[config.mk]
export PLATFORM = ihp-sg13g2
export DESIGN_NAME = alarm_controller_flat
export DESIGN_NICKNAME = d
export VERILOG_FILES = /design/src/rtl/alarm_controller_if.sv /design/src/rtl/alarm_controller.sv /design/src/flat_wrapper.sv
export SDC_FILE = /design/constraint.sdc
export NUM_CORES = 1
export LEC_CHECK = 0
export BUFFER_PORTS_ARGS = -buffer_cell sg13g2_buf_4
export CAP_MARGIN = 20
export CORE_MARGIN = 20
export CORE_UTILIZATION = 55
export CTS_CLUSTER_DIAMETER = 40
export DETAILED_ROUTE_END_ITERATION = 10
export GPL_TIMING_DRIVEN = 0
export PLACE_DENSITY = 0.82
export SETUP_SLACK_MARGIN = 0.2
export SLEW_MARGIN = 0
export SYNTH_ARGS = -nofsm -noshare
export SYNTH_HDL_FRONTEND = slang
export SYNTH_SLANG_ARGS = --single-unit
[constraint.sdc]
create_clock -name clk -period 1.8 [get_ports clk]
set_input_delay 0 -clock clk [delete_from_list [all_inputs] [get_ports clk]]
set_output_delay 0 -clock clk [all_outputs]
set_load 0.01 [all_outputs]
[src/rtl/alarm_controller_if.sv]
// rtl/alarm_controller_if.sv - button, watch-time and alarm status signals of alarm_controller
//
// Purpose: groups the board-side inputs and the alarm status outputs of alarm_controller.
// Ports (master = board/watch side, slave = alarm_controller):
//   alarm_en         master->slave  level, 1 = alarm enabled
//   mode_btn         master->slave  pulse, toggles edit target WATCH <-> ALARM
//   edit_btns[1:0]   master->slave  pulses, [1] = hours+1, [0] = minutes+1
//   stop_btn         master->slave  pulse, stops ringing or snooze
//   snooze_btn       master->slave  pulse, snoozes while ringing
//   current_time     master->slave  BCD {Ht,Hu,Mt,Mu,St,Su} watch time
//   watch_edit_btns  slave->master  edit pulses forwarded to the watch
//   alarm_time       slave->master  BCD alarm time, seconds always 0
//   alarm_mode       slave->master  1 = edits target the alarm register
//   ringing          slave->master  1 while ringing
//   snoozing         slave->master  1 while snoozing
interface alarm_controller_if;
  logic        alarm_en;
  logic        mode_btn;
  logic [1:0]  edit_btns;
  logic        stop_btn;
  logic        snooze_btn;
  logic [19:0] current_time;
  logic [1:0]  watch_edit_btns;
  logic [19:0] alarm_time;
  logic        alarm_mode;
  logic        ringing;
  logic        snoozing;

  modport master (
    output alarm_en, mode_btn, edit_btns, stop_btn, snooze_btn, current_time,
    input  watch_edit_btns, alarm_time, alarm_mode, ringing, snoozing
  );

  modport slave (
    input  alarm_en, mode_btn, edit_btns, stop_btn, snooze_btn, current_time,
    output watch_edit_btns, alarm_time, alarm_mode, ringing, snoozing
  );
endinterface

[src/rtl/alarm_controller.sv]
// rtl/alarm_controller.sv - alarm edit routing, time match and ring/snooze state machine
//
// Purpose: routes hour/minute edit pulses to the watch or to a BCD alarm register, compares
// the watch time with the alarm time and sequences DISARMED/ARMED/RINGING/SNOOZE.
// Second ticks come from changes of the seconds-units digit of current_time.
// Parameters:
//   RING_SECS    ticks RINGING may last before returning to ARMED (>=1)
//   SNOOZE_SECS  ticks spent in SNOOZE before ringing again (>=1)
// Ports:
//   clk    system clock
//   reset  synchronous, active-high reset
//   bus    alarm_controller_if.slave (buttons and watch time in, alarm status out)
module alarm_controller #(
  parameter int RING_SECS   = 60,
  parameter int SNOOZE_SECS = 300
) (
  input  logic                  clk,
  input  logic                  reset,
  alarm_controller_if.slave     bus
);

  localparam int MAX_SECS = (RING_SECS > SNOOZE_SECS) ? RING_SECS : SNOOZE_SECS;
  localparam int CNT_W    = $clog2(MAX_SECS + 1);
  localparam logic [CNT_W-1:0] RING_LAST   = CNT_W'(RING_SECS - 1);
  localparam logic [CNT_W-1:0] SNOOZE_LAST = CNT_W'(SNOOZE_SECS - 1);

  typedef enum logic [1:0] {
    DISARMED = 2'd0,
    ARMED    = 2'd1,
    RINGING  = 2'd2,
    SNOOZE   = 2'd3
  } state_t;

  state_t           state;
  logic [CNT_W-1:0] sec_cnt;
  logic [3:0]       prev_su;
  logic             match_q;

  // Alarm register, one BCD digit per field
  logic [1:0] al_ht;
  logic [3:0] al_hu;
  logic [2:0] al_mt;
  logic [3:0] al_mu;

  logic sec_tick;
  logic match;
  logic trig;

  assign sec_tick = (bus.current_time[3:0] != prev_su);
  assign match    = (bus.current_time[19:7] == {al_ht, al_hu, al_mt, al_mu}) &&
                    (bus.current_time[6:0] == 7'd0);
  // One trigger per match second; a stop inside that second cannot re-arm a ring
  assign trig     = match & ~match_q;

  assign bus.alarm_time = {al_ht, al_hu, al_mt, al_mu, 7'd0};

  // Edit routing and alarm register; mode_btn acts at the same edge, so a
  // simultaneous edit still lands in the previous target.
  always_ff @(posedge clk) begin
    if (reset) begin
      bus.alarm_mode      <= 1'b0;
      bus.watch_edit_btns <= 2'b00;
      al_ht               <= 2'd0;
      al_hu               <= 4'd0;
      al_mt               <= 3'd0;
      al_mu               <= 4'd0;
    end else begin
      bus.watch_edit_btns <= bus.alarm_mode ? 2'b00 : bus.edit_btns;
      if (bus.alarm_mode && bus.edit_btns[1]) begin
        if (al_ht == 2'd2 && al_hu == 4'd3) begin
          al_ht <= 2'd0;
          al_hu <= 4'd0;
        end else if (al_hu == 4'd9) begin
          al_ht <= al_ht + 2'd1;
          al_hu <= 4'd0;
        end else begin
          al_hu <= al_hu + 4'd1;
        end
      end
      // Minute wrap deliberately does not carry into hours
      if (bus.alarm_mode && bus.edit_btns[0]) begin
        if (al_mt == 3'd5 && al_mu == 4'd9) begin
          al_mt <= 3'd0;
          al_mu <= 4'd0;
        end else if (al_mu == 4'd9) begin
          al_mt <= al_mt + 3'd1;
          al_mu <= 4'd0;
        end else begin
          al_mu <= al_mu + 4'd1;
        end
      end
      if (bus.mode_btn) begin
        bus.alarm_mode <= ~bus.alarm_mode;
      end
    end
  end

  // Alarm FSM with registered ringing/snoozing that follow the state on the same edge
  always_ff @(posedge clk) begin
    if (reset) begin
      state        <= DISARMED;
      sec_cnt      <= '0;
      prev_su      <= 4'd0;
      match_q      <= 1'b0;
      bus.ringing  <= 1'b0;
      bus.snoozing <= 1'b0;
    end else begin
      prev_su <= bus.current_time[3:0];
      match_q <= match;
      if (!bus.alarm_en) begin
        state        <= DISARMED;
        bus.ringing  <= 1'b0;
        bus.snoozing <= 1'b0;
      end else begin
        case (state)
          DISARMED: begin
            state <= ARMED;
          end
          ARMED: begin
            if (trig) begin
              state       <= RINGING;
              sec_cnt     <= '0;
              bus.ringing <= 1'b1;
            end
          end
          RINGING: begin
            if (bus.stop_btn) begin
              state       <= ARMED;
              bus.ringing <= 1'b0;
            end else if (bus.snooze_btn) begin
              state        <= SNOOZE;
              sec_cnt      <= '0;
              bus.ringing  <= 1'b0;
              bus.snoozing <= 1'b1;
            end else if (sec_tick && sec_cnt == RING_LAST) begin
              state       <= ARMED;
              bus.ringing <= 1'b0;
            end else if (sec_tick) begin
              sec_cnt <= sec_cnt + CNT_W'(1);
            end
          end
          SNOOZE: begin
            if (bus.stop_btn) begin
              state        <= ARMED;
              bus.snoozing <= 1'b0;
            end else if (sec_tick && sec_cnt == SNOOZE_LAST) begin
              state        <= RINGING;
              sec_cnt      <= '0;
              bus.ringing  <= 1'b1;
              bus.snoozing <= 1'b0;
            end else if (sec_tick) begin
              sec_cnt <= sec_cnt + CNT_W'(1);
            end
          end
          default: begin
            state        <= DISARMED;
            bus.ringing  <= 1'b0;
            bus.snoozing <= 1'b0;
          end
        endcase
      end
    end
  end

endmodule

[src/flat_wrapper.sv]
// flat-port wrapper written by rule: the top's interface ports become plain ports
module alarm_controller_flat 
#(
  parameter int RING_SECS   = 60,
  parameter int SNOOZE_SECS = 300
)
  (clk, reset, bus_alarm_en, bus_mode_btn, bus_edit_btns, bus_stop_btn, bus_snooze_btn, bus_current_time, bus_watch_edit_btns, bus_alarm_time, bus_alarm_mode, bus_ringing, bus_snoozing);
  alarm_controller_if bus_i ();
  input  logic clk;
  input  logic reset;
  input wire logic [$bits(bus_i.alarm_en)-1:0] bus_alarm_en;
  input wire logic [$bits(bus_i.mode_btn)-1:0] bus_mode_btn;
  input wire logic [$bits(bus_i.edit_btns)-1:0] bus_edit_btns;
  input wire logic [$bits(bus_i.stop_btn)-1:0] bus_stop_btn;
  input wire logic [$bits(bus_i.snooze_btn)-1:0] bus_snooze_btn;
  input wire logic [$bits(bus_i.current_time)-1:0] bus_current_time;
  output wire logic [$bits(bus_i.watch_edit_btns)-1:0] bus_watch_edit_btns;
  output wire logic [$bits(bus_i.alarm_time)-1:0] bus_alarm_time;
  output wire logic [$bits(bus_i.alarm_mode)-1:0] bus_alarm_mode;
  output wire logic [$bits(bus_i.ringing)-1:0] bus_ringing;
  output wire logic [$bits(bus_i.snoozing)-1:0] bus_snoozing;
  assign bus_i.alarm_en = bus_alarm_en;
  assign bus_i.mode_btn = bus_mode_btn;
  assign bus_i.edit_btns = bus_edit_btns;
  assign bus_i.stop_btn = bus_stop_btn;
  assign bus_i.snooze_btn = bus_snooze_btn;
  assign bus_i.current_time = bus_current_time;
  assign bus_watch_edit_btns = bus_i.watch_edit_btns;
  assign bus_alarm_time = bus_i.alarm_time;
  assign bus_alarm_mode = bus_i.alarm_mode;
  assign bus_ringing = bus_i.ringing;
  assign bus_snoozing = bus_i.snoozing;
  alarm_controller #(.RING_SECS(RING_SECS), .SNOOZE_SECS(SNOOZE_SECS)) u_core (.clk(clk), .reset(reset), .bus(bus_i));
endmodule
==> impl_metrics.tcl, run 1 <==
set metrics [dict create \
    syn-cell-area_um2 3720 \
    post-route-util 0.791 \
    worstSetupPathType "input pin to register" \
    rows 21 \
    clk_latency_ns 0.21 \
    switching_power_uw 264 \
    max_freq_mhz 649 \
    synth_top_cell_by_area "dfrbpq_1" \
    power_mw 1.57 \
    reg2reg_to "u_core.sec_cnt[4]$_SDFFE_PP0P_" \
    core_um2 6480 \
    cts_buffers 9 \
    hold_end "u_core.bus.ringing$_SDFFE_PP0P_" \
    grt-ovfl-total 0 \
    postRouteAntennaNets 0 \
    hpwl_um 6030 \
    clkPwrFrac 0.240 \
    min_period_over_period 0.856 \
    outcome "completed" \
    grt_pass1_wl_um 12500 \
    worstPathCellList "dlygate4sd3_1 -> buf_4 -> nor4_1 -> and4_1 -> and4_2 -> a21oi_2 -> buf_2 -> buf_2 -> or3_1 -> a221oi_1" \
    cp_max_fo 8 \
    routed_wl_um 8070 \
    critPathLaunchType "input pin" \
    route.detailed.drc 0 \
    ys_seq_area_frac 0.448 \
    die_w_um 122 \
    io_pins 53 \
    grt_max_degree 9 \
    synth_cell_types 30 \
    whs_path_depth 3 \
    wl_per_cell_um 22.2 \
    worstPathRequired_ns 1.87 \
    start_util 0.574 \
    drv_cap 0 \
    grtUsageTotal 0.0758 \
    hp-start "bus_stop_btn" \
    layout_common_cells "53 x buf_4, 34 x tiehi, 27 x buf_1, 27 x dfrbpq_1, 21 x nor2_1" \
    critical-path-slowest-cell "dlygate4sd3_1" \
    antenna_found_initial 0 \
    synth.avg_cell_area_um2 15.6 \
    tap_cells 0 \
    grt_pass1_vias 1951 \
    first_iter_violations 109 \
    rsz0062_at_grt "true" \
    diodes 0 \
    skew_ns 0.00422 \
    fin_nets 387 \
    io_buffer_count 44 \
    die_y_um 122 \
    hold_viol 0 \
    cpPeakStageDelay_ns 0.36 \
    ys_ff_latch 34 \
    vias 1982 \
    timing.rr.start "u_core.al_hu[3]$_SDFFE_PP0P_" \
    p_seq_frac 0.667 \
    drv_slew 0 \
    final_common_cell "buf_4" \
    areaGrowthSynthToFinish_pct 37.9 \
    vias_per_cell 5.46 \
    ir_drop_mv 4.15 \
    ys_warn_count 1 \
    tritoncts "built" \
    cts.sinks 34 \
    drt-pass1-iter-count 4 \
    drive_gt1_frac 0.207 \
    combinationalPowerShare 0.092 \
    synth_top_area_share 0.448 \
    gp_congestion 0.539 \
    switching_share 0.167 \
    worst_setup_path_end_kind "register" \
    worstMarginPinSlew_ns 0.321 \
    critPathMostFrequentCell "buf_2" \
    worstHoldPathType "input pin to register" \
    final_area_um2 5130 \
    internal_power_mw 1.31 \
    hold-worst-slack_ns 0.0400 \
    dpl_cell_area_um2 4680 \
    root_buffer "buf_4" \
    cts-htree-levels 3 \
    clk_pin_slew_ns 0.04 \
    slew_headroom 0.872 \
    ff2ff_path_depth 9 \
    reg2reg_slack_ns 0.26 \
    die-area_um2 14900 \
    setup_viol 0 \
    cts_buffer_depth 2 \
    synth_area_leaders "dfrbpq_1 45%, xor2_1 5.5%, o21ai_1 4.4%" \
    drv_fanout 0 \
    setup_tns_ns 0 \
    synthesis.instances 239 \
    p_leak_nw 116 \
    worstPathArrival_ns 1.61 \
    powerDensity_nw_per_um2 307 \
    period_needed_ns 1.54 \
]
-- how the worst max path moves through the flow --
stage / from / end
2_1_floorplan: u_core.al_mu[1]$_SDFFE_PP0P_ / u_core.sec_cnt[4]$_SDFFE_PP0P_
3_3_place_gp: u_core.al_mu[0]$_SDFFE_PP0P_ / u_core.sec_cnt[6]$_SDFFE_PP0P_
3_5_place_dp: u_core.al_mu[1]$_SDFFE_PP0P_ / u_core.sec_cnt[5]$_SDFFE_PP0P_
4_1_cts: u_core.al_mu[0]$_SDFFE_PP0P_ / u_core.sec_cnt[4]$_SDFFE_PP0P_
5_1_grt: u_core.al_hu[3]$_SDFFE_PP0P_ / u_core.sec_cnt[4]$_SDFFE_PP0P_
6_report: bus_current_time[0] / u_core.sec_cnt[5]$_SDFFE_PP0P_
-- flip-flops by register name, indices dropped and copies added (netlist names) --
| name | count |
|---|---|
| u_core.al_ht | 2 |
| u_core.al_hu | 4 |
| u_core.match_q | 1 |
| u_core.bus.alarm_mode | 1 |
| u_core.prev_su | 4 |
| u_core.state | 2 |
| u_core.bus.snoozing | 1 |
| u_core.al_mu | 4 |
| u_core.sec_cnt | 9 |
| u_core.al_mt | 3 |
| u_core.bus.watch_edit_btns | 2 |
| u_core.bus.ringing | 1 |
-- cell families (layout without fill, tap and decap cells) --
| group | Yosys count | count (layout) | synth area share |
|---|---|---|---|
| AO/OA/AOI/OAI | 45 | 45 | 0.124 |
| AND/OR/NAND/NOR | 106 | 106 | 0.276 |
| other | 2 | 41 | 0.00390 |
| multiplexers | 1 | 1 | 0.00488 |
| flip-flops | 34 | 34 | 0.448 |
| XOR/XNOR | 23 | 23 | 0.0898 |
| buffers and inverters | 28 | 113 | 0.0532 |
-- area by class of cell --
type / instances / area (µm²)
fillers: 281 / 1350
repair buffers: 70 / 914
inverters: 13 / 70.8
flip-flops and latches: 34 / 1680
tie cells: 41 / 298
plain buffers: 15 / 127
multi-input cells: 175 / 1870
clock inverters: 6 / 32.7
clock buffers: 9 / 131
-- timing repair --
action	4_1_cts	5_1_grt
setup endpoints to repair	7	8
hold endpoints to repair	12	0
hold buffers	9	0
setup buffers	0	11
resized for setup	3	13
pin swaps	2	4
-- critical path: cells and delay by family --
kind / cells / cell delay, ns
AND/OR/NAND/NOR: 4 / 0.70
buffers and inverters: 4 / 0.67
AO/OA/AOI/OAI: 2 / 0.23
-- cells in the mapped netlist (all sizes together) --
cell     n
a21o     1
a21oi   17
a221oi   9
and2     7
and3     1
and4     5
buf     15
dfrbpq  34
inv     13
mux2     1
nand2   10
nand2b   2
nand3   11
nand3b   3
nand4   11
nor2    21
nor2b   11
nor3    10
nor4     7
o21ai   18
or2      1
or3      6
tiehi    1
tielo    1
xnor2    9
xor2    14
-- power groups by stage --
stage	clock network [mW]	registers (mW)	logic [mW]
after detailed placement	0	1.06	0.124
after CTS	0.387	1.05	0.137
final	0.378	1.05	0.145
after global placement	0	1.06	0.118
after floorplan	0	1.06	0.0606
after global routing	0.416	1.05	0.158
-- per-stage QoR --
stage | setup slack, ns | instances
2_1_floorplan | 0.440 | 278
3_3_place_gp | 0.211 | 322
3_5_place_dp | 0.0946 | 328
4_1_cts | 0.201 | 352
5_1_grt | 0.177 | 363
6_report | 0.260 | 363
-- metal layers --
layer | GRT usage | part of all wire | up-vias | wire [µm]
Metal5 | 0 | 0 | - | 0
Metal4 | 0 | 0.032 | 0 | 260
Metal3 | 0.110 | 0.41 | 50 | 3270
Metal2 | 0.205 | 0.56 | 863 | 4530
Metal1 | - | - | 1069 | -
Note: power is estimated with default switching activity, not from simulation.
==> run 2, diff against run 1 <==
Settings changed: CELL_PAD_IN_SITES_DETAIL_PLACEMENT set to 0, CELL_PAD_IN_SITES_GLOBAL_PLACEMENT set to 1, CORE_UTILIZATION 55 to 43, PLACE_DENSITY 0.82 to not set, PLACE_DENSITY_LB_ADDON set to 0.1.
==> run 2 against run 1 <==
Compared with the run above:
- total power rose by 0.57%
- clock skew rose by 0.00087 ns
- maximum frequency rose by 1.1%
- first-iteration DRC count fell by 8.3%
- sequential share of layout area rose by 0.39 points
- register-to-register slack improved by 0.02 ns
==> impl_metrics.tcl, run 2 (same netlist as run 1, synthesis figures left out) <==
set metrics [dict create \
    outcome "completed" \
    clk_pin_slew_ns 0.04 \
    cts.sinks 34 \
    die_y_um 133 \
    start_util 0.462 \
    gp_congestion 0.521 \
    drt-pass1-iter-count 4 \
    final_cells 355 \
    final_common_cell "buf_4" \
    drv_fanout 0 \
    dpl_cell_area_um2 4680 \
    rsz0062_at_grt "true" \
    antenna_found_initial 0 \
    routed_wl_um 8120 \
    worstHoldPathType "input pin to register" \
    die-area_um2 17700 \
    setup_tns_ns 0 \
    power_mw 1.58 \
    cts_buffers 9 \
    largest_register_ffs 9 \
    setup_viol 0 \
    critPathLaunchType "register" \
    areaGrowthSynthToFinish_pct 36.1 \
    die_w_um 133 \
    clk_latency_ns 0.23 \
    final_area_um2 5060 \
    tap_cells 0 \
    grt-ovfl-total 0 \
    hold_viol 0 \
    tritoncts "built" \
    grt_pass1_wl_um 12700 \
    worst_setup_path_end_kind "register" \
    root_buffer "buf_4" \
    hpwl_um 6220 \
    cts_buffer_depth 2 \
    hold-worst-slack_ns 0.0267 \
    route.detailed.drc 0 \
    io_buffer_count 44 \
    ir_drop_mv 2.28 \
    fin_nets 379 \
    rows 23 \
    slew_headroom 0.861 \
    grt_pass1_vias 2001 \
    cp_max_fo 8 \
    post-route-util 0.628 \
    dp_slack_ns 0.101 \
    worstSetupPathType "register to register" \
    min_period_over_period 0.846 \
    postRouteAntennaNets 0 \
    max_freq_mhz 657 \
    drv_slew 0 \
    vias 1951 \
    io_pins 53 \
    drv_cap 0 \
    grtUsageTotal 0.0659 \
    worstPathArrival_ns 1.60 \
    period_needed_ns 1.52 \
    worstPathRequired_ns 1.88 \
    placed_cells 328 \
    first_iter_violations 100 \
    grt_max_degree 9 \
    worstMarginPinSlew_ns 0.348 \
    layout_common_cells "54 x buf_4, 34 x tiehi, 28 x dfrbpq_1" \
    powerDensity_nw_per_um2 313 \
    core_um2 8050 \
    skew_ns 0.00509 \
    diodes 0 \
    finalWorstSetupSlack_ns 0.277 \
    cts-htree-levels 3 \
    regMostFlops "u_core.sec_cnt" \
    vias_per_cell 5.50 \
    drive_gt1_frac 0.200 \
    wl_per_cell_um 22.9 \
    p_leak_nw 209 \
]
[run 2: what timing repair did]
action / 4_1_cts / 5_1_grt
endpoints found under the hold margin: 12 / 0
setup buffers: 1 / 2
gates cloned: 0 / 0
setup endpoints to repair: 8 / 9
gates resized for setup: 3 / 10
pin swaps: 3 / 10
hold buffers: 9 / 0
[run 2: report_power, final]
part           switching [mW]  internal [mW]
Sequential             0.0124           1.04
Clock                   0.195          0.193
Combinational          0.0665         0.0772
Total                   0.274           1.31
[run 2: layout make-up]
cell class,count,area [µm²]
Sequential cell,34,1680
Clock buffer,9,131
Fill cell,459,2990
Tie cell,41,298
Inverter,13,70.8
Buffer,15,127
Timing Repair Buffer,62,860
Multi-Input combinational cell,175,1870
Clock inverter,6,32.7
[run 2: layer usage]
layer	vias to the layer above	track usage	part of all wire	wire length, µm
Metal1	1057	-	-	-
Metal4	0	0	0.013	107
Metal5	-	0	0	0
Metal3	26	0.104	0.46	3700
Metal2	868	0.167	0.53	4310
[run 2: path summary, 6_finish.rpt]
check	start	to	slack, ns	cells after the start
min	bus_stop_btn	u_core.state[1]$_SDFFE_PP0P_	0.03	4
max reg2reg	u_core.al_hu[3]$_SDFFE_PP0P_	u_core.sec_cnt[5]$_SDFFE_PP0P_	0.28	9
max	u_core.al_hu[3]$_SDFFE_PP0P_	u_core.sec_cnt[5]$_SDFFE_PP0P_	0.28	9
min reg2reg	u_core.bus.ringing$_SDFFE_PP0P_	u_core.bus.ringing$_SDFFE_PP0P_	0.32	2
[run 2: critical path, stage by stage, from the launching register on]
cell	delay [ns]
dfrbpq_1	0.20
buf_8	0.09
xor2_1	0.11
nor4_2	0.17
and4_1	0.22
a21oi_2	0.10
buf_2	0.11
buf_4	0.10
or3_1	0.14
a221oi_1	0.14
==> run 3, diff against run 2 <==
Clock period 1.8 ns to 1.49 ns, I/O delays scaled along.
==> run 3 against run 2 <==
Compared with the run above:
- register-to-register slack got worse by 0.20 ns
- utilization grew 4.3 points
- setup slack lost 0.20 ns
- via count is 3.7% higher
- sequential share of layout area is 1.9 points lower
- routed wire length grew 4.0%
- critical path depth unchanged
- cell count is 9.3% higher
- non-clock buffer count up 33
- largest power group unchanged
==> impl_metrics.tcl, run 3 (same netlist as run 1, synthesis figures left out) <==
set metrics [dict create \
    vias 2024 \
    gp_congestion 0.533 \
    grt_pass1_vias 2039 \
    layout_common_cells "53 x buf_4, 44 x buf_1, 34 x tiehi" \
    hpwl_um 6250 \
    final_cells 388 \
    die-area_um2 17700 \
    worstPathArrival_ns 1.51 \
    wl_per_cell_um 21.8 \
    io_buffer_count 44 \
    grtUsageTotal 0.0665 \
    period_needed_ns 1.42 \
    dpl_cell_area_um2 4700 \
    slew_headroom 0.909 \
    start_util 0.462 \
    drv_slew 0 \
    die_y_um 133 \
    drv_fanout 0 \
    worstPathCellList "xor2_1 -> nor4_2 -> and4_1 -> buf_1 -> buf_2 -> nand3_1 -> o21ai_1 -> buf_1 -> a221oi_1" \
    max_freq_mhz 706 \
    critPathMostFrequentCell "buf_1" \
    diodes 0 \
    regMostFlops "u_core.sec_cnt" \
    startpoint "u_core.al_hu[1]$_SDFFE_PP0P_" \
    drive_gt1_frac 0.247 \
    n_fill_cell 401 \
    worstSetupPathType "register to register" \
    cts.sinks 34 \
    p_leak_nw 201 \
    rows 23 \
    tap_cells 0 \
    drv_cap 0 \
    io_pins 53 \
    min_period_over_period 0.950 \
    reg2reg_to "u_core.sec_cnt[0]$_SDFFE_PP0P_" \
    cp_max_fo 7 \
    routed_wl_um 8440 \
    critical-path-slowest-cell "dfrbpq_2" \
    ir_drop_mv 10.1 \
    setup_viol 0 \
    fin_nets 412 \
    cts-htree-levels 3 \
    ff2ff_path_depth 9 \
    clk_pin_slew_ns 0.04 \
    whs_path_depth 3 \
    cts_buffer_depth 2 \
    vias_per_cell 5.22 \
    dp_slack_ns -0.124 \
    worst_setup_path_end_kind "register" \
    worstHoldPathType "input pin to register" \
    antenna_found_initial 0 \
    finalWorstSetupSlack_ns 0.0745 \
    largest_register_ffs 9 \
    final_common_cell "buf_4" \
    timing.rr.start "u_core.al_hu[1]$_SDFFE_PP0P_" \
    grt-ovfl-total 0 \
    route.detailed.drc 0 \
    grt_pass1_wl_um 12900 \
    root_buffer "buf_4" \
    outcome "completed" \
    final_area_um2 5410 \
    postRouteAntennaNets 0 \
    hold_viol 0 \
    worstPathRequired_ns 1.58 \
    tritoncts "built" \
    cpPeakStageDelay_ns 0.21 \
    areaGrowthSynthToFinish_pct 45.5 \
    core_um2 8050 \
    clk_latency_ns 0.22 \
    first_iter_violations 105 \
    reg2reg_slack_ns 0.07 \
    post-route-util 0.672 \
    grt_max_degree 9 \
    rsz0062_at_grt "true" \
    cts_buffers 9 \
    drt-pass1-iter-count 4 \
    skew_ns 0.00622 \
    die_w_um 133 \
    placed_cells 328 \
    powerDensity_nw_per_um2 356 \
    crit_path_end "u_core.sec_cnt[0]$_SDFFE_PP0P_" \
    critPathLaunchType "register" \
    worstMarginPinSlew_ns 0.229 \
]
==> run 3: worst min path at each step <==
| stage | start | to | slack [ns] |
|---|---|---|---|
| after floorplan | bus_edit_btns[0] | u_core.bus.watch_edit_btns[0]$_SDFF_PP0_ | 0.09 |
| after global placement | bus_edit_btns[1] | u_core.bus.watch_edit_btns[1]$_SDFF_PP0_ | 0.16 |
| after detailed placement | bus_edit_btns[0] | u_core.bus.watch_edit_btns[0]$_SDFF_PP0_ | 0.16 |
| after CTS | bus_stop_btn | u_core.bus.ringing$_SDFFE_PP0P_ | 0.03 |
| after global routing | bus_stop_btn | u_core.bus.ringing$_SDFFE_PP0P_ | 0.03 |
| final | bus_stop_btn | u_core.bus.ringing$_SDFFE_PP0P_ | 0.04 |
==> run 3: per-layer routing <==
metal   global-route usage  up-vias  part of all wire  wire length [µm]
Metal5                   0        -            0.0049                41
Metal4                   0        6             0.026               221
Metal3               0.101       38              0.42              3540
Metal2               0.174      860              0.55              4630
Metal1                   -     1120                 -                 -
==> run 3: critical path, delay by kind of cell, from the launching register on <==
family          cells  cell delay [ns]
flops               1             0.21
xor+xnor            1             0.12
simple gates        3             0.50
buf+inv             3             0.28
compound gates      2             0.17
==> run 3: per-stage QoR <==
stage | hold slack, ns | power [mW] | TNS, ns
floorplan | 0.0865 | 1.36 | 0
global placement | 0.160 | 1.43 | -0.0856
detailed placement | 0.161 | 1.44 | -0.518
CTS | 0.0283 | 1.93 | 0
global route | 0.0251 | 1.99 | -0.0203
finish | 0.0380 | 1.93 | 0
==> run 3: where the power goes <==
part           switching, mW  total [mW]  internal (mW)
sequential            0.0150        1.27           1.26
clock                  0.231       0.464          0.233
combinational         0.0849       0.189          0.104
total                  0.331        1.93           1.60
==> run 3: what timing repair did <==
item	in CTS	in global routing
gates resized for setup	18	14
setup buffers	13	23
endpoints found under the hold margin	12	0
hold buffers	9	0
endpoints found under the setup margin	12	16
pin swaps	21	17
==> run 3: layout make-up <==
class                   instances  area, µm²  area share
plain buffers                  15        129      0.0238
clock buffers                   9        131      0.0242
clock inverters                 6       32.7     0.00604
inverters                      13       70.8      0.0131
multi-input cells             175       1920       0.355
flip-flops and latches         34       1690       0.313
tie cells                      41        298      0.0550
repair buffers                 95       1140       0.210
